This run uses the ASAP7 PDK with modified .lib files. The gates' delay, capacitance and power values were changed, so the results differ from those of the original ASAP7. The other PDK files (.lef, .gds, wire RC) are unchanged.

`config.mk`:
```
export PLATFORM = asap7
export DESIGN_NAME = uart_tx_mmio_flat
export DESIGN_NICKNAME = d
export VERILOG_FILES = /design/src/rtl/uart_tx_mmio_if.sv /design/src/rtl/uart_tx_mmio.sv /design/src/flat_wrapper.sv
export SDC_FILE = /design/constraint.sdc
export NUM_CORES = 1
export LEC_CHECK = 0
export ABC_AREA = 1
export BC_NLDM_LIB_FILES = /design/modified/asap7sc7p5t_AO_RVT_FF_nldm_211120.lib /design/modified/asap7sc7p5t_INVBUF_RVT_FF_nldm_220122.lib /design/modified/asap7sc7p5t_OA_RVT_FF_nldm_211120.lib /design/modified/asap7sc7p5t_SIMPLE_RVT_FF_nldm_211120.lib /design/modified/asap7sc7p5t_SEQ_RVT_FF_nldm_220123.lib
export BUFFER_PORTS_ARGS = -buffer_cell BUFx2_ASAP7_75t_R
export CAP_MARGIN = 5
export CORE_MARGIN = 1.5
export CORE_UTILIZATION = 40
export CORNER = BC
export CTS_CLUSTER_SIZE = 8
export DETAILED_ROUTE_END_ITERATION = 12
export PLACE_DENSITY_LB_ADDON = 0.3
export REMOVE_ABC_BUFFERS = 1
export SYNTH_ARGS = -nofsm -noshare
export SYNTH_HDL_FRONTEND = slang
export SYNTH_SLANG_ARGS = --single-unit
```
`constraint.sdc`:
```
# times in ps, capacitances in fF
create_clock -name clk -period 390 [get_ports clk]
set_input_delay 19.5 -clock clk [delete_from_list [all_inputs] [get_ports clk]]
set_output_delay 19.5 -clock clk [all_outputs]
set_load 1 [all_outputs]
```
`src/rtl/uart_tx_mmio_if.sv`:
```
// uart_tx_mmio_if: CPU data-port signals seen by the memory-mapped UART transmitter
interface uart_tx_mmio_if;
   logic [31:0] addr;
   logic [31:0] wdata;
   logic        we;
   logic [31:0] rdata;
   logic        hit;
   modport master (output addr, wdata, we, input rdata, hit);
   modport slave (input addr, wdata, we, output rdata, hit);
endinterface

```
`src/rtl/uart_tx_mmio.sv`:
```
// uart_tx_mmio: memory-mapped 8N1 UART transmitter with TX FIFO and combinational status read
module uart_tx_mmio #(
   parameter logic [31:0] BASE_ADDR    = 32'h1000_0000,
   parameter int          CLKS_PER_BIT = 868,
   parameter int          FIFO_DEPTH   = 8
) (
   input  logic           clk,
   input  logic           n_reset,
   uart_tx_mmio_if.slave  bus,
   output logic           txd
);
   localparam int AW = $clog2(FIFO_DEPTH);
   localparam int CW = $clog2(CLKS_PER_BIT);
   localparam logic [31:0] ST_ADDR = BASE_ADDR + 32'd4;
   typedef enum logic [1:0] {IDLE, START, DATA, STOP} state_t;
   state_t        state_q, state_d;
   logic [CW-1:0] baud_q, baud_d;
   logic [2:0]    idx_q, idx_d;
   logic [7:0]    shift_q, shift_d;
   logic [AW-1:0] rptr_q, wptr_q;
   logic [AW:0]   count_q, count_d;
   logic          ovf_q;
   logic [7:0]    mem_q [FIFO_DEPTH];
   logic          hit_tx, hit_st, empty, full, tick, pop, push, accept, ovf_clr;
   logic          unused_ok;
   assign hit_tx    = bus.addr[31:2] == BASE_ADDR[31:2];
   assign hit_st    = bus.addr[31:2] == ST_ADDR[31:2];
   assign bus.hit   = hit_tx | hit_st;
   assign empty     = count_q == '0;
   assign full      = count_q == (AW+1)'(FIFO_DEPTH);
   assign bus.rdata = hit_st ? {16'h0, 8'(count_q), 4'h0, ovf_q, empty, full, state_q != IDLE} : '0;
   assign tick      = baud_q == CW'(CLKS_PER_BIT - 1);
   assign push      = bus.we & hit_tx;
   // a full FIFO still accepts when the head leaves at the same edge
   assign accept    = push & (~full | pop);
   assign ovf_clr   = bus.we & hit_st & bus.wdata[3];
   assign count_d   = count_q + (AW+1)'(accept) - (AW+1)'(pop);
   assign txd       = state_q == START ? 1'b0 : state_q == DATA ? shift_q[0] : 1'b1;
   assign unused_ok = ^{bus.wdata[31:8], bus.addr[1:0]};
   always_comb begin
      state_d = state_q;
      baud_d  = tick ? '0 : baud_q + 1'b1;
      idx_d   = idx_q;
      shift_d = shift_q;
      pop     = 1'b0;
      case (state_q)
         IDLE: begin
            baud_d = '0;
            if (!empty) begin
               pop     = 1'b1;
               shift_d = mem_q[rptr_q];
               state_d = START;
            end
         end
         START: if (tick) begin
            state_d = DATA;
            idx_d   = '0;
         end
         DATA: if (tick) begin
            shift_d = shift_q >> 1;
            idx_d   = idx_q + 1'b1;
            if (idx_q == 3'd7) state_d = STOP;
         end
         STOP: if (tick) begin
            if (!empty) begin
               pop     = 1'b1;
               shift_d = mem_q[rptr_q];
               state_d = START;
            end else begin
               state_d = IDLE;
            end
         end
         default: state_d = IDLE;
      endcase
   end
   always_ff @(posedge clk or negedge n_reset) begin
      if (!n_reset) begin
         state_q <= IDLE;
         baud_q  <= '0;
         idx_q   <= '0;
         shift_q <= '0;
         rptr_q  <= '0;
         wptr_q  <= '0;
         count_q <= '0;
         ovf_q   <= 1'b0;
      end else begin
         state_q <= state_d;
         baud_q  <= baud_d;
         idx_q   <= idx_d;
         shift_q <= shift_d;
         count_q <= count_d;
         ovf_q   <= (ovf_q & ~ovf_clr) | (push & ~accept);
         if (accept) wptr_q <= wptr_q + 1'b1;
         if (pop) rptr_q <= rptr_q + 1'b1;
      end
   end
   always_ff @(posedge clk) begin
      if (accept) mem_q[wptr_q] <= bus.wdata[7:0];
   end
endmodule

```
`src/flat_wrapper.sv`:
```
// flat-port wrapper written by rule: the top's interface ports become plain ports
module uart_tx_mmio_flat 
#(
   parameter logic [31:0] BASE_ADDR    = 32'h1000_0000,
   parameter int          CLKS_PER_BIT = 868,
   parameter int          FIFO_DEPTH   = 8
)
  (clk, n_reset, txd, bus_addr, bus_wdata, bus_we, bus_rdata, bus_hit);
  uart_tx_mmio_if bus_i ();
  input  logic clk;
  input  logic n_reset;
  output logic txd;
  input wire logic [$bits(bus_i.addr)-1:0] bus_addr;
  input wire logic [$bits(bus_i.wdata)-1:0] bus_wdata;
  input wire logic [$bits(bus_i.we)-1:0] bus_we;
  output wire logic [$bits(bus_i.rdata)-1:0] bus_rdata;
  output wire logic [$bits(bus_i.hit)-1:0] bus_hit;
  assign bus_i.addr = bus_addr;
  assign bus_i.wdata = bus_wdata;
  assign bus_i.we = bus_we;
  assign bus_rdata = bus_i.rdata;
  assign bus_hit = bus_i.hit;
  uart_tx_mmio #(.BASE_ADDR(BASE_ADDR), .CLKS_PER_BIT(CLKS_PER_BIT), .FIFO_DEPTH(FIFO_DEPTH)) u_core (.clk(clk), .n_reset(n_reset), .bus(bus_i), .txd(txd));
endmodule
```
`asap7_excerpts/config.mk`:
```
# Some lines of asap7/config.mk
# A value set with ?= is a default, which the design's own settings replace.
export DONT_USE_CELLS          = *x1p*_ASAP7* *xp*_ASAP7*
export DONT_USE_CELLS          += SDF* ICG*
export PLACE_DENSITY ?= 0.60
export MIN_ROUTING_LAYER       ?= M2
export MIN_CLK_ROUTING_LAYER   ?= M4
export MAX_ROUTING_LAYER       ?= M7
```
`asap7_excerpts/tech.lef`:
```
# Some lines of asap7/lef/asap7_tech_1x_201209.lef
LAYER M2
  TYPE ROUTING ;
  DIRECTION HORIZONTAL ;
  WIDTH 0.018 ;
  PITCH 0.045 0.036 ;
END M2
LAYER M3
  TYPE ROUTING ;
  DIRECTION VERTICAL ;
  PITCH 0.036 ;
  WIDTH 0.018 ;
END M3
LAYER M4
  TYPE ROUTING ;
  DIRECTION HORIZONTAL ;
  PITCH 0.048 ;
  WIDTH 0.024 ;
END M4
LAYER M5
  TYPE ROUTING ;
  DIRECTION VERTICAL ;
  PITCH 0.048 ;
  WIDTH 0.024 ;
END M5
LAYER M6
  TYPE ROUTING ;
  DIRECTION HORIZONTAL ;
  PITCH 0.064 ;
  WIDTH 0.032 ;
END M6
LAYER M7
  TYPE ROUTING ;
  DIRECTION VERTICAL ;
  PITCH 0.064 ;
  WIDTH 0.032 ;
  TYPE ROUTING ;
  DIRECTION VERTICAL ;
END M7
# Some lines of asap7/lef/asap7sc7p5t_28_R_1x_220121a.lef
SITE asap7sc7p5t
  CLASS CORE ;
  SIZE 0.054 BY 0.270 ;
END asap7sc7p5t
```
`asap7_excerpts/setRC.tcl`:
```
# Some lines of asap7/setRC.tcl
# Resistance in kohm and capacitance in fF, per um of wire. Final timing uses extracted values instead.
set_layer_rc -layer M2 -resistance 4.62311E-02 -capacitance 1.84542E-01
set_layer_rc -layer M3 -resistance 3.63251E-02 -capacitance 1.53955E-01
set_layer_rc -layer M4 -resistance 2.03083E-02 -capacitance 1.89434E-01
set_layer_rc -layer M5 -resistance 1.93005E-02 -capacitance 1.71593E-01
set_layer_rc -layer M6 -resistance 1.18619E-02 -capacitance 1.76146E-01
set_layer_rc -layer M7 -resistance 1.25311E-02 -capacitance 1.47030E-01
set_wire_rc -signal -resistance 3.23151E-02 -capacitance 1.73323E-01
set_wire_rc -clock -resistance 5.13971E-02 -capacitance 1.44549E-01
```
`asap7_excerpts/modified/cells.lib`:
```
/* modified .lib (not the original values) */
/* An excerpt, not the whole library; the values are the modified ones that the flow read. It holds,
   for a selection of cell families, the type with the most instances after synthesis (run 1). Some
   cells of the worst setup path after layout (run 1) are included. Delay tables are given for some
   arcs of that path, cut to the rows and columns near its slews and loads. Of an arc's conditions,
   only those that set its delay on the path are kept. The other tables are samples, cut to their
   first index points. All files have the units and conditions of the first. Everything else is left
   out. */
/* /design/modified/asap7sc7p5t_AO_RVT_FF_nldm_211120.lib (modified) */
library (asap7sc7p5t_AO_RVT_FF_nldm_211120) {
  delay_model : table_lookup;
  capacitive_load_unit (1,ff);
  leakage_power_unit : "1pW";
  time_unit : "1ps";
  voltage_unit : "1V";
  input_threshold_pct_fall : 50;
  input_threshold_pct_rise : 50;
  nom_voltage : 0.77;
  output_threshold_pct_fall : 50;
  output_threshold_pct_rise : 50;
  slew_lower_threshold_pct_fall : 10;
  slew_lower_threshold_pct_rise : 10;
  slew_upper_threshold_pct_fall : 90;
  slew_upper_threshold_pct_rise : 90;
  lu_table_template (delay_template_7x7_x1) {
    variable_1 : input_net_transition;
    variable_2 : total_output_net_capacitance;
  }
  power_lut_template (power_template_7x7_x1) {
    variable_1 : input_transition_time;
    variable_2 : total_output_net_capacitance;
  }
  cell (AO21x1_ASAP7_75t_R) {
    area : 0.08748;
    pin (Y) {
      direction : output;
      function : "(A1 * A2) + (B)";
      timing () {
        related_pin : "B";
        timing_sense : positive_unate;
        timing_type : combinational;
        when : "(!A1 * A2)";
        cell_rise (delay_template_7x7_x1) {
          index_1 ("20, 40");
          index_2 ("0.72, 1.44, 2.88");
          values ( \
            "14.3719, 16.5866, 20.6751", \
            "17.2987, 19.5231, 23.6026" \
          );
        }
      }
    }
    pin (A1) {
      direction : input;
      capacitance : 0.725409;
      rise_capacitance : 0.725409;
      fall_capacitance : 0.715568;
    }
    pin (A2) {
      direction : input;
      capacitance : 0.741982;
      rise_capacitance : 0.741982;
      fall_capacitance : 0.741781;
    }
    pin (B) {
      direction : input;
      capacitance : 0.742322;
      rise_capacitance : 0.733377;
      fall_capacitance : 0.742322;
    }
  }
  cell (AOI21x1_ASAP7_75t_R) {
    area : 0.11664;
    leakage_power () {
      value : 107.454;
    }
    pin (Y) {
      direction : output;
      function : "(!A1 * !B) + (!A2 * !B)";
      internal_power () {
        related_pin : "B";
        when : "(!A1 * !A2)";
        rise_power (power_template_7x7_x1) {
          index_1 ("5, 10");
          index_2 ("0.36, 0.72");
          values ( \
            "0.38976, 0.395498", \
            "0.383201, 0.386384" \
          );
        }
      }
    }
    pin (A1) {
      direction : input;
      capacitance : 1.45055;
      rise_capacitance : 1.43124;
      fall_capacitance : 1.45055;
    }
    pin (A2) {
      direction : input;
      capacitance : 1.27503;
      rise_capacitance : 1.27394;
      fall_capacitance : 1.27503;
    }
    pin (B) {
      direction : input;
      capacitance : 1.4527;
      rise_capacitance : 1.4527;
      fall_capacitance : 1.44978;
    }
  }
}
/* /design/modified/asap7sc7p5t_INVBUF_RVT_FF_nldm_220122.lib (modified) */
library (asap7sc7p5t_INVBUF_RVT_FF_nldm_211120) {
  lu_table_template (delay_template_7x7_x1) {
    variable_1 : input_net_transition;
    variable_2 : total_output_net_capacitance;
  }
  cell (BUFx2_ASAP7_75t_R) {
    area : 0.0729;
    leakage_power () {
      value : 127.859;
    }
    pin (Y) {
      direction : output;
      function : "A";
    }
    pin (A) {
      direction : input;
      capacitance : 0.594353;
      rise_capacitance : 0.594353;
      fall_capacitance : 0.594007;
    }
  }
  cell (BUFx6f_ASAP7_75t_R) {
    area : 0.1458;
    pin (Y) {
      direction : output;
      function : "A";
      timing () {
        related_pin : "A";
        timing_sense : positive_unate;
        timing_type : combinational;
        cell_fall (delay_template_7x7_x1) {
          index_1 ("80, 160");
          index_2 ("5.76, 11.52, 23.04");
          values ( \
            "33.5626, 37.1006, 43.0483", \
            "43.8742, 47.6857, 53.8858" \
          );
        }
      }
    }
    pin (A) {
      direction : input;
      capacitance : 1.37315;
      rise_capacitance : 1.37315;
      fall_capacitance : 1.36951;
    }
  }
  cell (INVx1_ASAP7_75t_R) {
    area : 0.04374;
    leakage_power () {
      value : 34.5732;
    }
    pin (Y) {
      direction : output;
      function : "!A";
    }
    pin (A) {
      direction : input;
      capacitance : 0.881994;
      rise_capacitance : 0.881945;
      fall_capacitance : 0.881994;
    }
  }
  cell (INVx3_ASAP7_75t_R) {
    area : 0.0729;
    pin (Y) {
      direction : output;
      function : "!A";
      timing () {
        related_pin : "A";
        timing_sense : negative_unate;
        timing_type : combinational;
        cell_fall (delay_template_7x7_x1) {
          index_1 ("20, 40");
          index_2 ("2.88, 5.76, 11.52");
          values ( \
            "7.08385, 9.94968, 14.3725", \
            "8.92388, 12.782, 18.6757" \
          );
        }
      }
    }
    pin (A) {
      direction : input;
      capacitance : 2.52769;
      rise_capacitance : 2.52668;
      fall_capacitance : 2.52769;
    }
  }
}
/* /design/modified/asap7sc7p5t_OA_RVT_FF_nldm_211120.lib (modified) */
library (asap7sc7p5t_OA_RVT_FF_nldm_211120) {
  lu_table_template (delay_template_7x7_x1) {
    variable_1 : input_net_transition;
    variable_2 : total_output_net_capacitance;
  }
  cell (OA21x2_ASAP7_75t_R) {
    area : 0.10206;
    leakage_power () {
      value : 86.4269;
    }
    pin (Y) {
      direction : output;
      function : "(A1 * B) + (A2 * B)";
      timing () {
        related_pin : "A1";
        timing_sense : positive_unate;
        timing_type : combinational;
        cell_rise (delay_template_7x7_x1) {
          index_1 ("5, 10, 20");
          index_2 ("1.44, 2.88, 5.76");
          values ( \
            "21.4609, 24.9333, 30.8811", \
            "23.4663, 26.9394, 32.8826", \
            "27.311, 30.7484, 36.6795" \
          );
        }
      }
    }
    pin (A1) {
      direction : input;
      capacitance : 0.772946;
      rise_capacitance : 0.76265;
      fall_capacitance : 0.772946;
    }
    pin (A2) {
      direction : input;
      capacitance : 0.810612;
      rise_capacitance : 0.810612;
      fall_capacitance : 0.810526;
    }
    pin (B) {
      direction : input;
      capacitance : 0.795401;
      rise_capacitance : 0.795401;
      fall_capacitance : 0.786565;
    }
  }
}
/* /design/modified/asap7sc7p5t_SIMPLE_RVT_FF_nldm_211120.lib (modified) */
library (asap7sc7p5t_SIMPLE_RVT_FF_nldm_250407) {
  lu_table_template (delay_template_7x7) {
    variable_1 : input_net_transition;
    variable_2 : total_output_net_capacitance;
  }
  power_lut_template (power_template_7x7) {
    variable_1 : input_transition_time;
    variable_2 : total_output_net_capacitance;
  }
  cell (AND3x1_ASAP7_75t_R) {
    area : 0.08748;
    cell_leakage_power : 91.5649;
    leakage_power () {
      value : 91.5649;
    }
    pin (Y) {
      direction : output;
      function : "(A * B * C)";
      timing () {
        related_pin : "C";
        timing_sense : positive_unate;
        timing_type : combinational;
        cell_fall (delay_template_7x7) {
          index_1 ("10, 20, 40");
          index_2 ("5.76, 11.52, 23.04");
          values ( \
            "27.3894, 41.8245, 70.5929", \
            "30.5637, 45.0086, 73.7758", \
            "35.1383, 49.6148, 78.386" \
          );
        }
      }
    }
    pin (A) {
      direction : input;
      capacitance : 0.672922;
      rise_capacitance : 0.671995;
      fall_capacitance : 0.672922;
    }
    pin (B) {
      direction : input;
      capacitance : 0.63082;
      rise_capacitance : 0.63082;
      fall_capacitance : 0.619314;
    }
    pin (C) {
      direction : input;
      capacitance : 0.66478;
      rise_capacitance : 0.66478;
      fall_capacitance : 0.652482;
    }
  }
  cell (FAx1_ASAP7_75t_R) {
    area : 0.20412;
    cell_leakage_power : 197.785;
    leakage_power () {
      value : 197.785;
    }
    pin (CON) {
      direction : output;
      function : "(!A * !B) + (!A * !CI) + (!B * !CI)";
      timing () {
        related_pin : "A";
        timing_sense : negative_unate;
        timing_type : combinational;
        cell_rise (delay_template_7x7) {
          index_1 ("5, 10");
          index_2 ("0.72, 1.44");
          values ( \
            "17.1362, 21.7477", \
            "18.7885, 23.4155" \
          );
        }
      }
    }
    pin (SN) {
      direction : output;
      function : "(A * B * !CI) + (A * !B * CI) + (!A * B * CI) + (!A * !B * !CI)";
    }
    pin (A) {
      direction : input;
      capacitance : 2.00241;
      rise_capacitance : 2.00241;
      fall_capacitance : 2.00057;
    }
    pin (B) {
      direction : input;
      capacitance : 2.19714;
      rise_capacitance : 2.19394;
      fall_capacitance : 2.19714;
    }
    pin (CI) {
      direction : input;
      capacitance : 1.61826;
      rise_capacitance : 1.61606;
      fall_capacitance : 1.61826;
    }
  }
  cell (NAND2x1_ASAP7_75t_R) {
    area : 0.08748;
    cell_leakage_power : 52.5764;
    leakage_power () {
      value : 52.5764;
    }
    pin (Y) {
      direction : output;
      function : "(!A) + (!B)";
    }
    pin (A) {
      direction : input;
      capacitance : 1.59689;
      rise_capacitance : 1.59689;
      fall_capacitance : 1.54706;
    }
    pin (B) {
      direction : input;
      capacitance : 1.59921;
      rise_capacitance : 1.59683;
      fall_capacitance : 1.59921;
    }
  }
  cell (NAND2x2_ASAP7_75t_R) {
    area : 0.1458;
    pin (Y) {
      direction : output;
      function : "(!A) + (!B)";
      timing () {
        related_pin : "A";
        timing_sense : negative_unate;
        timing_type : combinational;
        cell_rise (delay_template_7x7) {
          index_1 ("40, 80");
          index_2 ("5.76, 11.52");
          values ( \
            "33.0695, 44.5776", \
            "44.6864, 59.7651" \
          );
        }
      }
    }
    pin (A) {
      direction : input;
      capacitance : 3.10665;
      rise_capacitance : 3.10665;
      fall_capacitance : 3.01356;
    }
    pin (B) {
      direction : input;
      capacitance : 3.2882;
      rise_capacitance : 3.28257;
      fall_capacitance : 3.2882;
    }
  }
  cell (NOR2x1_ASAP7_75t_R) {
    area : 0.08748;
    cell_leakage_power : 39.9094;
    leakage_power () {
      value : 39.9094;
    }
    pin (Y) {
      direction : output;
      function : "(!A * !B)";
      internal_power () {
        related_pin : "B";
        rise_power (power_template_7x7) {
          index_1 ("5, 10, 20");
          index_2 ("0.72, 1.44, 2.88");
          values ( \
            "0.769266, 0.787043, 0.801342", \
            "0.7495, 0.764243, 0.783672", \
            "0.746007, 0.753488, 0.765879" \
          );
        }
      }
    }
    pin (A) {
      direction : input;
      capacitance : 1.08944;
      rise_capacitance : 1.05275;
      fall_capacitance : 1.08944;
    }
    pin (B) {
      direction : input;
      capacitance : 1.10419;
      rise_capacitance : 1.10419;
      fall_capacitance : 1.10223;
    }
  }
  cell (NOR2x2_ASAP7_75t_R) {
    area : 0.1458;
    pin (Y) {
      direction : output;
      function : "(!A * !B)";
      timing () {
        related_pin : "B";
        timing_sense : negative_unate;
        timing_type : combinational;
        cell_rise (delay_template_7x7) {
          index_1 ("10, 20, 40");
          index_2 ("2.88, 5.76, 11.52");
          values ( \
            "12.2618, 17.1572, 26.7593", \
            "15.4088, 21.1712, 30.8224", \
            "19.5159, 27.0592, 38.8001" \
          );
        }
      }
    }
    pin (A) {
      direction : input;
      capacitance : 2.10831;
      rise_capacitance : 2.03878;
      fall_capacitance : 2.10831;
    }
    pin (B) {
      direction : input;
      capacitance : 2.22658;
      rise_capacitance : 2.22658;
      fall_capacitance : 2.22236;
    }
  }
  cell (OR2x2_ASAP7_75t_R) {
    area : 0.08748;
    cell_leakage_power : 161.266;
    leakage_power () {
      value : 161.266;
    }
    pin (Y) {
      direction : output;
      function : "(A) + (B)";
      timing () {
        related_pin : "A";
        timing_sense : positive_unate;
        timing_type : combinational;
        cell_rise (delay_template_7x7) {
          index_1 ("5, 10");
          index_2 ("1.44, 2.88");
          values ( \
            "17.7118, 20.6324", \
            "19.6471, 22.5601" \
          );
        }
      }
    }
    pin (A) {
      direction : input;
      capacitance : 0.660237;
      rise_capacitance : 0.645738;
      fall_capacitance : 0.660237;
    }
    pin (B) {
      direction : input;
      capacitance : 0.657848;
      rise_capacitance : 0.657848;
      fall_capacitance : 0.657192;
    }
  }
  cell (TIEHIx1_ASAP7_75t_R) {
    area : 0.04374;
    cell_leakage_power : 1.19349;
    leakage_power () {
      value : 1.19349;
    }
    pin (H) {
      direction : output;
      function : "1";
    }
  }
  cell (XOR2x2_ASAP7_75t_R) {
    area : 0.16038;
    cell_leakage_power : 157.72;
    leakage_power () {
      value : 157.72;
    }
    pin (Y) {
      direction : output;
      function : "(A * !B) + (!A * B)";
      timing () {
        related_pin : "A";
        timing_sense : non_unate;
        timing_type : combinational;
        cell_rise (delay_template_7x7) {
          index_1 ("5, 10, 20");
          index_2 ("1.44, 2.88, 5.76");
          values ( \
            "20.6544, 22.966, 26.901", \
            "21.9664, 24.2817, 28.2159", \
            "24.2481, 26.5654, 30.502" \
          );
        }
      }
    }
    pin (A) {
      direction : input;
      capacitance : 1.42403;
      rise_capacitance : 1.31377;
      fall_capacitance : 1.42403;
    }
    pin (B) {
      direction : input;
      capacitance : 1.54689;
      rise_capacitance : 1.54689;
      fall_capacitance : 1.53754;
    }
  }
}
/* /design/modified/asap7sc7p5t_SEQ_RVT_FF_nldm_220123.lib (modified) */
library (asap7sc7p5t_SEQ_RVT_FF_nldm_220123) {
  lu_table_template (delay_template_7x7) {
    variable_1 : input_net_transition;
    variable_2 : total_output_net_capacitance;
  }
  power_lut_template (passive_power_template_7x1) {
    variable_1 : input_transition_time;
  }
  cell (DFFASRHQNx1_ASAP7_75t_R) {
    area : 0.37908;
    pin (QN) {
      direction : output;
      function : "IQN";
      timing () {
        related_pin : "CLK";
        timing_sense : non_unate;
        timing_type : rising_edge;
        cell_fall (delay_template_7x7) {
          index_1 ("20, 40");
          index_2 ("5.76, 11.52, 23.04");
          values ( \
            "68.0176, 85.414, 116.442", \
            "72.6604, 90.0675, 121.134" \
          );
        }
      }
    }
    pin (CLK) {
      direction : input;
      capacitance : 0.679255;
      rise_capacitance : 0.679255;
      fall_capacitance : 0.678993;
    }
    pin (D) {
      direction : input;
      capacitance : 0.841629;
      rise_capacitance : 0.841629;
      fall_capacitance : 0.83769;
    }
    pin (RESETN) {
      direction : input;
      capacitance : 1.08393;
      rise_capacitance : 1.08393;
      fall_capacitance : 1.08041;
    }
    pin (SETN) {
      direction : input;
      capacitance : 1.57202;
      rise_capacitance : 1.56885;
      fall_capacitance : 1.57202;
    }
    ff (IQN,IQNN) {
      clear : "!SETN";
      clocked_on : "CLK";
      next_state : "!D";
      preset : "!RESETN";
    }
  }
  cell (DFFHQNx1_ASAP7_75t_R) {
    area : 0.2916;
    leakage_power () {
      value : 147.684;
    }
    pin (QN) {
      direction : output;
      function : "IQN";
    }
    pin (CLK) {
      direction : input;
      capacitance : 0.704713;
      rise_capacitance : 0.698556;
      fall_capacitance : 0.704713;
      internal_power () {
        when : "(!D * !QN)";
        fall_power (passive_power_template_7x1) {
          index_1 ("5, 10, 20");
          values ( \
            "0.788333, 0.78197, 0.776306" \
          );
        }
      }
    }
    pin (D) {
      direction : input;
      capacitance : 0.838823;
      rise_capacitance : 0.838823;
      fall_capacitance : 0.835996;
    }
    ff (IQN,IQNN) {
      clocked_on : "CLK";
      next_state : "!D";
    }
  }
}
```
Results with the modified .lib:
After elaboration in Yosys (flattened, before gate mapping)

Memories as Yosys holds them, arrays and structs flattened.
Cells that the tools add are included.

Input bits: 67
Memory bits (writable): 64
Memories: 1
Output and inout port bits: 34
Flip-flop bits (word level): 34
Word-level logic and storage cells: 72

Bitwise logic cells: 12
Equal/unequal tests: 13
Reductions and logical operators: 8
Add/sub/neg operators: 6
Multiplexer cells: 24

Memories:

| name         | words | width | rd ports | clocked after Yosys merged registers in | wr ports | line               | RTL |
|---|---|---|---|---|---|---|---|
| u_core.mem_q | 8     | 8     | 1        | 0                                       | 1        | uart_tx_mmio.sv:23 | `logic [7:0] mem_q [FIFO_DEPTH];` |

Operator list:

| operator                                                                | count |
|---|---|
| 30-bit by 27-bit equality test with 1-bit output, second input constant | 2 |
| 8-bit 2-to-1 mux                                                        | 3 |
| 8-bit one-hot mux with 3 select lines                                   | 1 |
| 10-bit 2-to-1 mux                                                       | 2 |
| 12-bit 2-to-1 mux                                                       | 1 |
| 10-bit by 1-bit adder with 10-bit output, second input constant         | 1 |
| 10-bit equality test, second input constant                             | 1 |
| 2-bit 2-to-1 mux                                                        | 5 |
| 3-bit by 1-bit adder with 3-bit output, second input constant           | 3 |
| 2-bit one-hot mux with 4 select lines                                   | 1 |
| 1-bit 2-to-1 mux                                                        | 7 |
| 1-bit AND                                                               | 6 |
| 3-bit 2-to-1 mux                                                        | 2 |
| 2-bit by 1-bit inequality test with 1-bit output, second input constant | 3 |
| 3-bit one-hot mux with 2 select lines                                   | 1 |
| 3-bit AND reduction                                                     | 2 |
| 5-bit AND reduction                                                     | 1 |
| 4-bit by 1-bit adder with 4-bit output                                  | 1 |
| 2-bit equality test, second input constant                              | 2 |
| 4-bit equality test, second input constant                              | 1 |
| 4-bit zero test                                                         | 1 |
| 2-bit inequality test, second input constant                            | 2 |
| 2-bit nonzero test                                                      | 2 |
| 4-bit by 1-bit subtractor with 4-bit output                             | 1 |
| 7 further kinds                                                         | 11 |

Longest topological paths before layout

Gate-level depths: netlist (run 1).

Depth after elaboration: 9
Gate-level depth with buffers: 13

Worst setup path before layout (run 1)

OpenSTA, ideal clock, no wires.

Path kind: register -> register
From: register u_core.count_q[2]
To: memory u_core.mem_q[2][0]
Setup slack: 112.2 ps
Data required time: 373.0 ps
Clock period less this slack: 277.8 ps
Setup time: 17.0 ps
Stages on the path, launching flop included: 11
Data arrival time: 260.8 ps
Path through: DFFASRHQNx1 AND2x4 AND2x4 NOR2x2 AO31x2 NOR2x2 INVx3 AND3x1 BUFx6f AND2x4 AO21x2

Cells in the longest elaborated chain, start to end: 8
Elaborated cells between the ends (all ways): 10
Classes of those cells: 1 x eq/ne; 5 x mux; 3 x bitwise; 1 x reduce/logical

Ends and longest elaborated chain:

| item                                     | line                                   | RTL |
|---|---|---|
| start: declaration                       | uart_tx_mmio.sv:21                     | `logic [AW:0] count_q, count_d;` |
| start signal: assignment                 | uart_tx_mmio.sv:91                     | `count_q <= count_d;` |
| 4-bit zero test                          | uart_tx_mmio.sv:29                     | `assign empty = count_q == '0;` |
| 1-bit 2-to-1 mux                         | uart_tx_mmio.sv:49, uart_tx_mmio.sv:65 |  |
| 1-bit 2-to-1 mux                         | uart_tx_mmio.sv:64                     | `STOP: if (tick) begin` |
| 1-bit one-hot mux with 2 select lines    | uart_tx_mmio.sv:46                     | `case (state_q)` |
| 1-bit bitwise OR *                       | uart_tx_mmio.sv:35                     | `assign accept = push & (~full \| pop);` |
| 1-bit AND *                              | uart_tx_mmio.sv:35                     |  |
| 1-bit 2-to-1 mux *                       | uart_tx_mmio.sv:98                     | `if (accept) mem_q[wptr_q] <= bus.wdata[7:0];` |
| 1-bit 2-to-1 mux (not written as such) * | uart_tx_mmio.sv:98                     |  |
| end: declaration                         | uart_tx_mmio.sv:23                     |  |

Mark *: on every way between the ends. The rest lies on a longest branch, timed or not.

Worst setup path after layout (run 1)

From: register u_core.state_q[1]
To: memory u_core.mem_q[2][1]

Cells in the longest elaborated chain, start to end: 6
Elaborated cells between the ends (all ways): 7
Classes of those cells: 1 x eq/ne; 3 x mux; 2 x bitwise; 1 x reduce/logical

Ends and longest elaborated chain:

| item                                                          | line               | RTL |
|---|---|---|
| start: declaration                                            | uart_tx_mmio.sv:16 | `state_t state_q, state_d;` |
| start signal: assignment                                      | uart_tx_mmio.sv:87 | `state_q <= state_d;` |
| 2-bit equality test / 2-bit zero test (equally long branches) | uart_tx_mmio.sv:46 |  |
| 1-bit one-hot mux with 2 select lines *                       | uart_tx_mmio.sv:46 |  |
| 1-bit bitwise OR *                                            | uart_tx_mmio.sv:35 |  |
| 1-bit AND *                                                   | uart_tx_mmio.sv:35 |  |
| 1-bit 2-to-1 mux *                                            | uart_tx_mmio.sv:98 |  |
| 1-bit 2-to-1 mux (not written as such) *                      | uart_tx_mmio.sv:98 |  |

Marks and branches as above.

Cells and area after synthesis (run 1), for the excerpt's cell types

Instances and area:

| cell type                     | count | area of all instances (um2) |
|---|---|---|
| AOI21x1                       | 85    | 9.914 |
| AO21x1                        | 68    | 5.949 |
| DFFHQNx1                      | 64    | 18.662 |
| INVx1                         | 60    | 2.624 |
| NOR2x1                        | 56    | 4.899 |
| OA21x2                        | 44    | 4.491 |
| BUFx2                         | 44    | 3.208 |
| DFFASRHQNx1                   | 34    | 12.889 |
| AND3x1                        | 25    | 2.187 |
| NAND2x1                       | 18    | 1.575 |
| OR2x2                         | 14    | 1.225 |
| XOR2x2                        | 8     | 1.283 |
| BUFx6f                        | 8     | 1.166 |
| NOR2x2                        | 6     | 0.875 |
| FAx1                          | 1     | 0.204 |
| NAND2x2                       | 1     | 0.146 |
| INVx3                         | 1     | 0.073 |
| TIEHIx1                       | 1     | 0.044 |
| types not in the excerpt (19) | 92    | 10.570 |
| total                         | 630   | 81.983 |

Slew, load and delay along the final worst setup path (run 1)

Loads are pin plus wire capacitance. Wire resistance can move a delay away from a plain table lookup.

Path kind: register -> register
Clock arrival at the launching flip-flop: 59.7 ps

Arc by arc:

| cell type   | timing arc | edge in and out | input wire delay (ps) | slew at the input (ps) | fanout | output load (fF) | arc delay (ps) | output arrival (ps) |
|---|---|---|---|---|---|---|---|---|
| DFFASRHQNx1 | CLK->QN    | rise->fall      | 0.0                   | 29.3                   | 5      | 8.06             | 76.8           | 136.5 |
| NAND2x2     | A->Y       | fall->rise      | 0.7                   | 60.0                   | 7      | 7.49             | 42.4           | 179.6 |
| NOR2x2      | A->Y       | rise->fall      | 1.2                   | 52.0                   | 1      | 1.27             | 18.7           | 199.6 |
| AO31x2      | B->Y       | fall->fall      | 0.1                   | 20.1                   | 7      | 10.20            | 29.3           | 228.9 |
| NOR2x2      | B->Y       | fall->rise      | 3.6                   | 34.1                   | 2      | 3.47             | 19.6           | 252.1 |
| INVx3       | A->Y       | rise->fall      | 0.4                   | 25.9                   | 7      | 6.31             | 10.8           | 263.4 |
| AND3x1      | C->Y       | fall->fall      | 0.8                   | 15.1                   | 12     | 17.87            | 56.0           | 320.2 |
| BUFx6f      | A->Y       | fall->fall      | 6.7                   | 107.5                  | 9      | 12.83            | 41.0           | 368.0 |
| AOI21x1     | A2->Y      | fall->rise      | 1.1                   | 20.8                   | 1      | 0.95             | 11.7           | 380.8 |
| AO21x1      | B->Y       | rise->rise      | 0.1                   | 24.7                   | 1      | 0.94             | 15.7           | 396.7 |

Data arrival time: 396.7 ps
Data required time: 441.6 ps
Setup slack: 44.9 ps

Results with the modified .lib:
==> qor.yml, run 1 <==
drt:
  drtAntennaViolNets: 0
  wl_um: 1609
  drt_first_pass_iters: 2
  via_count: 5511
  viasPerCell: 6.664
  drcViolationCount: 0
  drtIter0Drc: 143
  wl_per_cell_um: 1.946
timing:
  finalHoldViolations: 0
  setup_viol: 0
  tightest_slew_ps: 149.7
  hold_slack_ps: 5.611
  setup_tns_ps: 0
  post-route-worst-setup-slack_ps: 44.86
  finalClockSkew_ps: 6.552
  rsz0062_at_grt: "no"
  fmax_mhz: 2897
  post-route-period-util_pct: 88.50
  slew_headroom_pct: 53.22
  slew_violations: 0
  period_needed_ps: 345.1
floorplan:
  die_width_um: 17.32
  boundaryPins: 101
  rows: 52
  core_area_um2: 200.2
  dieArea_um2: 299.8
  initial_core_util_pct: 40.96
  die_h_um: 17.32
cts:
  postCtsHoldBufs: 23
  cts.path.max_buffers: 2
  clkSinkCount: 98
  cts_root_buf: "BUFx4"
  clk_latency_ps: 63
  cts_buffers: 9
  cts_setup_buffers: 0
  htreeDepth: 3
  cts_resized: 0
  clk_pin_slew_worst_paths_ps: 31
  cts_tree: "done"
job:
  drv_cap: 0
cells_and_area:
  final_core_util_pct: 45.13
  nFillCells: 1060
  multi_input_area_um2: 41.49
  area_delta_synth_final_pct: 10.17
  antenna_cells: 0
  final_cell_mix: "85 x AOI21x1, 73 x BUFx2, 68 x AO21x1, 64 x DFFHQNx1, 60 x INVx1"
  stdcell_area_um2: 90.32
  ff_latch_area_um2: 31.55
  final_common_cell: "AOI21x1"
  nNetsFinal: 786
  final_cells: 827
  drive_gt1_share_pct: 32.37
critical_path:
  cp.required_ps: 442
  crit_arrival_ps: 397
  crit_path_max_fanout: 12
  start_kind: "flop"
  cp-end-kind: "flop"
  critical_path_class: "reg -> reg"
  rr_worst_depth: 9
placed_design:
  io_buffers: 50
  hpwl_um: 1175
  place_ws_ps: 49.09
  place_area_um2: 86.07
  place_inst: 788
  place_congestion: 0.5382
power_and_ir_drop:
  share_seq_of_total_power_pct: 50.7
  switching_share_pct: 27.65
  total_power_mw: 0.7105
  p_leak_nw: 68.58
  pwr-share-comb_pct: 5.0
  power.clock.fraction_pct: 44.3
  switchingPower_mw: 0.1965
  p_int_mw: 0.5139
  vdd.ir_drop.worst_mv: 2.995
  p_per_area_mw_per_mm2: 7866
logic_synthesis:
  synthTopCellsByArea: "DFFHQNx1 23%, DFFASRHQNx1 16%, AOI21x1 12%"
  synth_top_area_share_pct: 22.76
  synthArstFlopShare_pct: 34.69
  syn_area_per_cell_um2: 0.1301
  ys_types: 37
  synth_area_um2: 81.98
  synthCells: 630
  synth_seq_cells: 98
  yosys_most_used_dff: "DFFHQNx1"
  synth_area_leader_cell: "DFFHQNx1"
  ys_seq_area_share_pct: 38.48
  yosys_warnings: 1
grt:
  grt_pass1_vias: 5405
  grt_overflow: 0
  grt_usage_pct: 6.647
  grt_pass1_wl_um: 2603
  grt_max_degree: 35
worst_hold_path:
  hold_path_class: "in -> reg"
  hold_path_depth: 4
outcome:
  status: "finished, final reports clean"
sequential cells by signal (all words and copies together), names as in the netlist, 2 cells and up:
register        count
u_core.shift_q      8
u_core.mem_q       64
u_core.state_q      2
u_core.idx_q        3
u_core.baud_q      10
u_core.rptr_q       3
u_core.wptr_q       3
u_core.count_q      4
metal layers:
metal | GRT usage, % | wire length [µm] | up-vias | part of all wire [%]
M7 | 0 | 0 | - | 0
M5 | 2.093 | 66 | 0 | 4.1
M6 | 0 | 0 | 0 | 0
M1 | - | - | 2167 | -
M4 | 1.654 | 98 | 66 | 6.1
M2 | 13.92 | 600 | 3032 | 37
M3 | 14.49 | 843 | 246 | 52
cell type report:
cell class | instances | area share (%)
Tie cell | 58 | 2.809
Timing Repair Buffer | 83 | 6.925
Multi-Input combinational cell | 404 | 45.94
Tap cell | 104 | 3.358
Clock inverter | 3 | 0.3551
Inverter | 64 | 3.180
Clock buffer | 13 | 2.502
Sequential cell | 98 | 34.93
Yosys cell counts, drive strengths merged, types with 2 or more instances:
master and count:
DFFHQN 64, AND2 29, OAI21 7, OA21 44, AO21 91, AOI22 2
NOR2 62, OA211 2, AND4 6, BUF 62, OR2 14, XOR2 8
DFFASRHQN 34, XNOR2 2, AND3 26, AOI21 85, NAND2 19, INV 64
AO221 2
critical path: stages, from the launching register on:
cell         delay (ps)
DFFASRHQNx1          77
NAND2x2              42
NOR2x2               19
AO31x2               29
NOR2x2               20
INVx3                11
AND3x1               56
BUFx6f               41
AOI21x1              12
AO21x1               16
worst paths after layout:
check	start	endpoint	slack (ps)
setup / recovery	u_core.state_q[1]	u_core.mem_q[2][1]	45
hold / removal	bus_wdata[5]	u_core.mem_q[2][5]	6
setup reg to reg	u_core.state_q[1]	u_core.mem_q[2][1]	45
hold reg to reg	u_core.shift_q[7]	u_core.shift_q[7]	53
max in group asynchronous	n_reset	u_core.baud_q[5]	312
min in group asynchronous	n_reset	u_core.baud_q[2]	9
kinds of logic (layout without fill, tap and decap cells):
family,count (synthesis),in the layout,share of synthesized area (%)
flops,98,98,38.48
fa+ha+maj,1,1,0.2490
simple gates,158,158,18.26
other cells,2,58,0.1067
xor+xnor,10,10,1.956
buf+inv,126,163,10.79
compound gates,235,235,30.14
power groups by stage:
stage               logic [mW]  clock network (mW)  registers (mW)
finish                  0.0352               0.315           0.360
global route            0.0374               0.327           0.361
CTS                     0.0349               0.316           0.360
detailed placement      0.0302                   0           0.375
global placement        0.0299                   0           0.375
floorplan               0.0116                   0           0.375
Power figures use the tool's default switching activity.
==> run 2: changes to the inputs <==
--- a/config.mk
+++ b/config.mk
@@ -9,7 +9,7 @@
 export BC_NLDM_LIB_FILES = /design/modified/asap7sc7p5t_AO_RVT_FF_nldm_211120.lib /design/modified/asap7sc7p5t_INVBUF_RVT_FF_nldm_220122.lib /design/modified/asap7sc7p5t_OA_RVT_FF_nldm_211120.lib /design/modified/asap7sc7p5t_SIMPLE_RVT_FF_nldm_211120.lib /design/modified/asap7sc7p5t_SEQ_RVT_FF_nldm_220123.lib
 export BUFFER_PORTS_ARGS = -buffer_cell BUFx2_ASAP7_75t_R
 export CAP_MARGIN = 5
-export CORE_MARGIN = 1.5
+export CORE_MARGIN = 1
 export CORE_UTILIZATION = 40
 export CORNER = BC
 export CTS_CLUSTER_SIZE = 8
==> constraint.sdc (replaced) <==
# times in ps, capacitances in fF
create_clock -name clk -period 390 [get_ports clk]
set_input_delay 78 -clock clk [delete_from_list [all_inputs] [get_ports clk]]
set_output_delay 78 -clock clk [all_outputs]
set_load 1 [all_outputs]
Results with the modified .lib:
==> qor.yml, run 2 (synthesis results as in run 1) <==
cells_and_area:
  stdcell_area_um2: 88.22
  top_regs: "u_core.mem_q x64, u_core.baud_q x10, u_core.shift_q x8"
  final_core_util_pct: 44.08
  final_cell_mix: "85 x AOI21x1, 68 x AO21x1, 64 x DFFHQNx1, 60 x INVx1, 56 x NOR2x1"
  final_cells: 804
  drive_gt1_share_pct: 30.14
  final_common_cell: "AOI21x1"
  area_delta_synth_final_pct: 7.612
  nFillCells: 1064
  regMostFlops: "u_core.mem_q"
  largest_reg_flops: 64
  antenna_cells: 0
  nNetsFinal: 763
grt:
  grt_pass1_wl_um: 2432
  grt_util_m3_pct: 15.26
  use_m4_pct: 1.956
  grt_max_degree: 35
  grt_pass1_vias: 5167
  busiest_layer: "M3"
  m2_usage_pct: 15.11
  grt_usage_pct: 7.144
  grt_overflow: 0
placed_design:
  place_inst: 788
  place_area_um2: 86.07
  place_congestion: 0.5449
  place_ws_ps: 58.24
  io_buffers: 50
  hpwl_um: 1111
critical_path:
  crit_arrival_ps: 267
  start_kind: "flop"
  crit_path_max_fanout: 11
  critical_path_class: "reg -> out"
  cp-end-kind: "primary output"
  cp.required_ps: 312
cts:
  cts_resized: 0
  cts_setup_buffers: 0
  cts.path.max_buffers: 2
  htreeDepth: 3
  postCtsHoldBufs: 0
  clk_pin_slew_worst_paths_ps: 33
  cts_tree: "done"
  clkSinkCount: 98
  cts_root_buf: "BUFx4"
  cts_buffers: 9
  clk_latency_ps: 62
floorplan:
  die_width_um: 16.32
  die_h_um: 16.32
  rows: 52
  core_area_um2: 200.2
  boundaryPins: 101
  initial_core_util_pct: 40.96
  dieArea_um2: 266.2
power_and_ir_drop:
  pwr-share-comb_pct: 4.7
  p_int_mw: 0.4434
  p_leak_nw: 65.65
  power.clock.fraction_pct: 39.3
  vdd.ir_drop.worst_mv: 2.523
  p_per_area_mw_per_mm2: 7303
  total_power_mw: 0.6443
  switchingPower_mw: 0.2008
  share_seq_of_total_power_pct: 56.0
  switching_share_pct: 31.17
timing:
  tightest_slew_ps: 166.0
  period_needed_ps: 344.9
  finalHoldViolations: 0
  post-route-period-util_pct: 88.42
  fmax_mhz: 2900
  hold_slack_ps: 34.63
  setup_tns_ps: 0
  rsz0062_at_grt: "no"
  finalClockSkew_ps: 5.274
  post-route-worst-setup-slack_ps: 45.15
  setup_viol: 0
  slew_headroom_pct: 48.11
  slew_violations: 0
job:
  drv_cap: 0
drt:
  viasPerCell: 6.678
  wl_per_cell_um: 1.888
  wl_um: 1518
  drtIter0Drc: 99
  via_count: 5369
  drtAntennaViolNets: 0
  drt_first_pass_iters: 2
  drcViolationCount: 0
outcome:
  status: "finished, final reports clean"
worst_hold_path:
  hold_path_class: "in -> reg"
## run 2: worst paths after layout
check | from | to | slack [ps] | depth (start not counted)
setup / recovery | u_core.state_q[0] | txd | 45 | 5
max in group asynchronous | n_reset | u_core.shift_q[2] | 312 | 1
hold / removal | bus_wdata[1] | u_core.mem_q[3][1] | 35 | 3
setup reg to reg | u_core.state_q[1] | u_core.mem_q[2][6] | 55 | 9
min in group asynchronous | n_reset | u_core.baud_q[3] | 44 | 1
hold reg to reg | u_core.shift_q[7] | u_core.shift_q[7] | 52 | 1
## run 2: per-layer routing
layer | vias to the layer above | routed length [µm] | share of wire (%)
M7 | - | 0 | 0
M6 | 0 | 0 | 0
M5 | 0 | 61 | 4.0
M4 | 66 | 106 | 7.0
M3 | 252 | 790 | 52
M2 | 2930 | 559 | 37
M1 | 2121 | - | -
## run 2: layout make-up
| cell class | instances | area, µm² | area share [%] |
|---|---|---|---|
| clock buffer | 10 | 1.152 | 1.306 |
| tap | 104 | 3.033 | 3.437 |
| timing repair buffer | 60 | 4.578 | 5.189 |
| inverter | 64 | 2.872 | 3.256 |
| sequential | 98 | 31.55 | 35.76 |
| clock inverter | 6 | 1.006 | 1.140 |
| multi-input combinational | 404 | 41.49 | 47.03 |
| tie | 58 | 2.537 | 2.876 |
## run 2: power groups by stage
stage | clock network, mW | logic (mW) | registers, mW
after CTS | 0.257 | 0.0302 | 0.360
after floorplan | 0 | 0.0116 | 0.375
after global placement | 0 | 0.0298 | 0.375
after global routing | 0.268 | 0.0322 | 0.361
after detailed placement | 0 | 0.0301 | 0.375
final | 0.253 | 0.0303 | 0.361
## run 2: critical path, stage by stage, from the launching register on
cell,delay [ps]
DFFASRHQNx1,73
INVx1,20
NOR2x1,17
INVx1,39
OA21x2,38
BUFx2,16
==> run 3: changes to the inputs <==
--- a/config.mk
+++ b/config.mk
@@ -9,6 +9,7 @@
 export BC_NLDM_LIB_FILES = /design/modified/asap7sc7p5t_AO_RVT_FF_nldm_211120.lib /design/modified/asap7sc7p5t_INVBUF_RVT_FF_nldm_220122.lib /design/modified/asap7sc7p5t_OA_RVT_FF_nldm_211120.lib /design/modified/asap7sc7p5t_SIMPLE_RVT_FF_nldm_211120.lib /design/modified/asap7sc7p5t_SEQ_RVT_FF_nldm_220123.lib
 export BUFFER_PORTS_ARGS = -buffer_cell BUFx2_ASAP7_75t_R
 export CAP_MARGIN = 5
+export CORE_ASPECT_RATIO = 0.8
 export CORE_MARGIN = 1
 export CORE_UTILIZATION = 40
 export CORNER = BC
Results with the modified .lib:
==> qor.yml, run 3 (synthesis results as in run 1) <==
cts:
  clk_pin_slew_worst_paths_ps: 30
  cts_buffers: 9
  postCtsHoldBufs: 0
  clk_latency_ps: 62
  htreeDepth: 3
  cts_resized: 0
  cts.path.max_buffers: 2
  cts_setup_buffers: 0
  cts_root_buf: "BUFx4"
  cts_tree: "done"
  clkSinkCount: 98
timing:
  setup_viol: 0
  fmax_mhz: 2910
  slew_violations: 0
  finalHoldViolations: 0
  period_needed_ps: 343.6
  rsz0062_at_grt: "no"
  slew_headroom_pct: 45.53
  finalClockSkew_ps: 5.437
  post-route-period-util_pct: 88.10
  tightest_slew_ps: 174.3
drt:
  drcViolationCount: 0
  viasPerCell: 6.800
  drtIter0Drc: 88
  drt_first_pass_iters: 4
  wl_per_cell_um: 1.951
  wl_um: 1551
  drtAntennaViolNets: 0
  via_count: 5406
grt:
  grt_overflow: 0
  grt_pass1_wl_um: 2501
  grt_max_degree: 35
  grt_pass1_vias: 5172
  grt_usage_pct: 7.380
cells_and_area:
  area_delta_synth_final_pct: 7.096
  top_regs: "u_core.mem_q x64, u_core.baud_q x10, u_core.shift_q x8"
  antenna_cells: 0
  final_common_cell: "AOI21x1"
  regMostFlops: "u_core.mem_q"
  stdcell_area_um2: 87.80
  final_cell_mix: "85 x AOI21x1, 68 x AO21x1, 64 x DFFHQNx1, 60 x INVx1, 56 x NOR2x1"
  drive_gt1_share_pct: 30.24
  nNetsFinal: 764
  largest_reg_flops: 64
  nFillCells: 1004
floorplan:
  die_width_um: 18.01
  dieArea_um2: 266.6
  core_area_um2: 202.2
  initial_core_util_pct: 40.56
  die_h_um: 14.81
  boundaryPins: 101
  rows: 47
critical_path:
  critical_path_class: "reg -> reg"
  crit_arrival_ps: 397
  crit_path_max_fanout: 11
  critPathCapture: "u_core.mem_q[6][4]"
  cp.required_ps: 443
  rr_startpoint: "u_core.state_q[1]"
  ff2ff_setup_slack_ps: 46
  cp-end-kind: "flop"
  crit_start: "u_core.state_q[1]"
  rr_worst_depth: 9
  regToRegEndpoint: "u_core.mem_q[6][4]"
  start_kind: "flop"
placed_design:
  io_buffers: 50
  hpwl_um: 1144
  place_congestion: 0.5569
  place_area_um2: 85.80
power_and_ir_drop:
  p_leak_nw: 66.16
  total_power_mw: 0.6566
  vdd.ir_drop.worst_mv: 4.360
  p_per_area_mw_per_mm2: 7479
outcome:
  status: "finished, final reports clean"
worst_hold_path:
  hold_path_class: "in -> async"
job:
  drv_cap: 0
[run 3: cell count changes in the layout (fill, tap and decap cells not counted), sizes merged]
cell     delta
BUF         +3
CKINVDC     -2
[run 3: how the worst min path moves through the flow]
stage                             startpoint                 end  slack, ps  depth (start not counted)
after global placement    u_core.mem_q[5][5]  u_core.mem_q[5][5]         51                          2
after global routing            bus_wdata[0]  u_core.mem_q[3][0]         36                          3
after detailed placement   u_core.shift_q[7]   u_core.shift_q[7]         52                          1
final                                n_reset   u_core.count_q[1]         39                          1
after CTS                       bus_wdata[0]  u_core.mem_q[3][0]         37                          3
after floorplan            u_core.shift_q[7]   u_core.shift_q[7]         50                          1
[run 3: cell type report]
cell class                 count  area, µm²  area share (%)
clock buffer                  12      1.677           1.910
clock inverter                 4     0.3208          0.3653
inverter                      64      2.872           3.271
multi-input combinational    404      41.49           47.26
sequential                    98      31.55           35.93
tap                           94      2.741           3.122
tie                           58      2.537           2.889
timing repair buffer          61      4.607           5.247
[run 3: layer usage]
layer	GRT usage [%]	routed length, µm
M7	0	0
M6	0	0
M5	1.765	38
M4	3.148	164
M3	13.70	711
M2	17.49	635
[run 3: where the power goes]
group	switching (mW)	leakage [nW]	internal, mW
Combinational	0.0218	52.3	0.00862
Clock	0.165	2.35	0.101
Sequential	0.000000853	11.5	0.360
Total	0.187	66.2	0.470
[run 3: metrics by stage]
| step | setup WS [ps] | util (%) | TNS (ps) | hold WS [ps] | std cells |
|---|---|---|---|---|---|
| floorplan | -21.45 | - | -128.7 | 50.28 | 624 |
| global placement | 53.11 | 42.45 | 0 | 51.37 | 779 |
| detailed placement | 50.54 | 42.45 | 0 | 52.13 | 779 |
| CTS | 48.63 | 43.43 | 0 | 36.53 | 795 |
| global route | 37.58 | 43.43 | 0 | 36.16 | 795 |
| finish | 46.40 | 43.43 | 0 | 38.78 | 795 |
[run 3: worst max-delay path, stage by stage (launching register included)]
cell         delay, ps
DFFASRHQNx1         77
NAND2x2             42
NOR2x2              18
AO31x2              29
NOR2x2              19
INVx3               11
AND3x1              52
BUFx3               44
AOI21x1             13
AO21x2              17
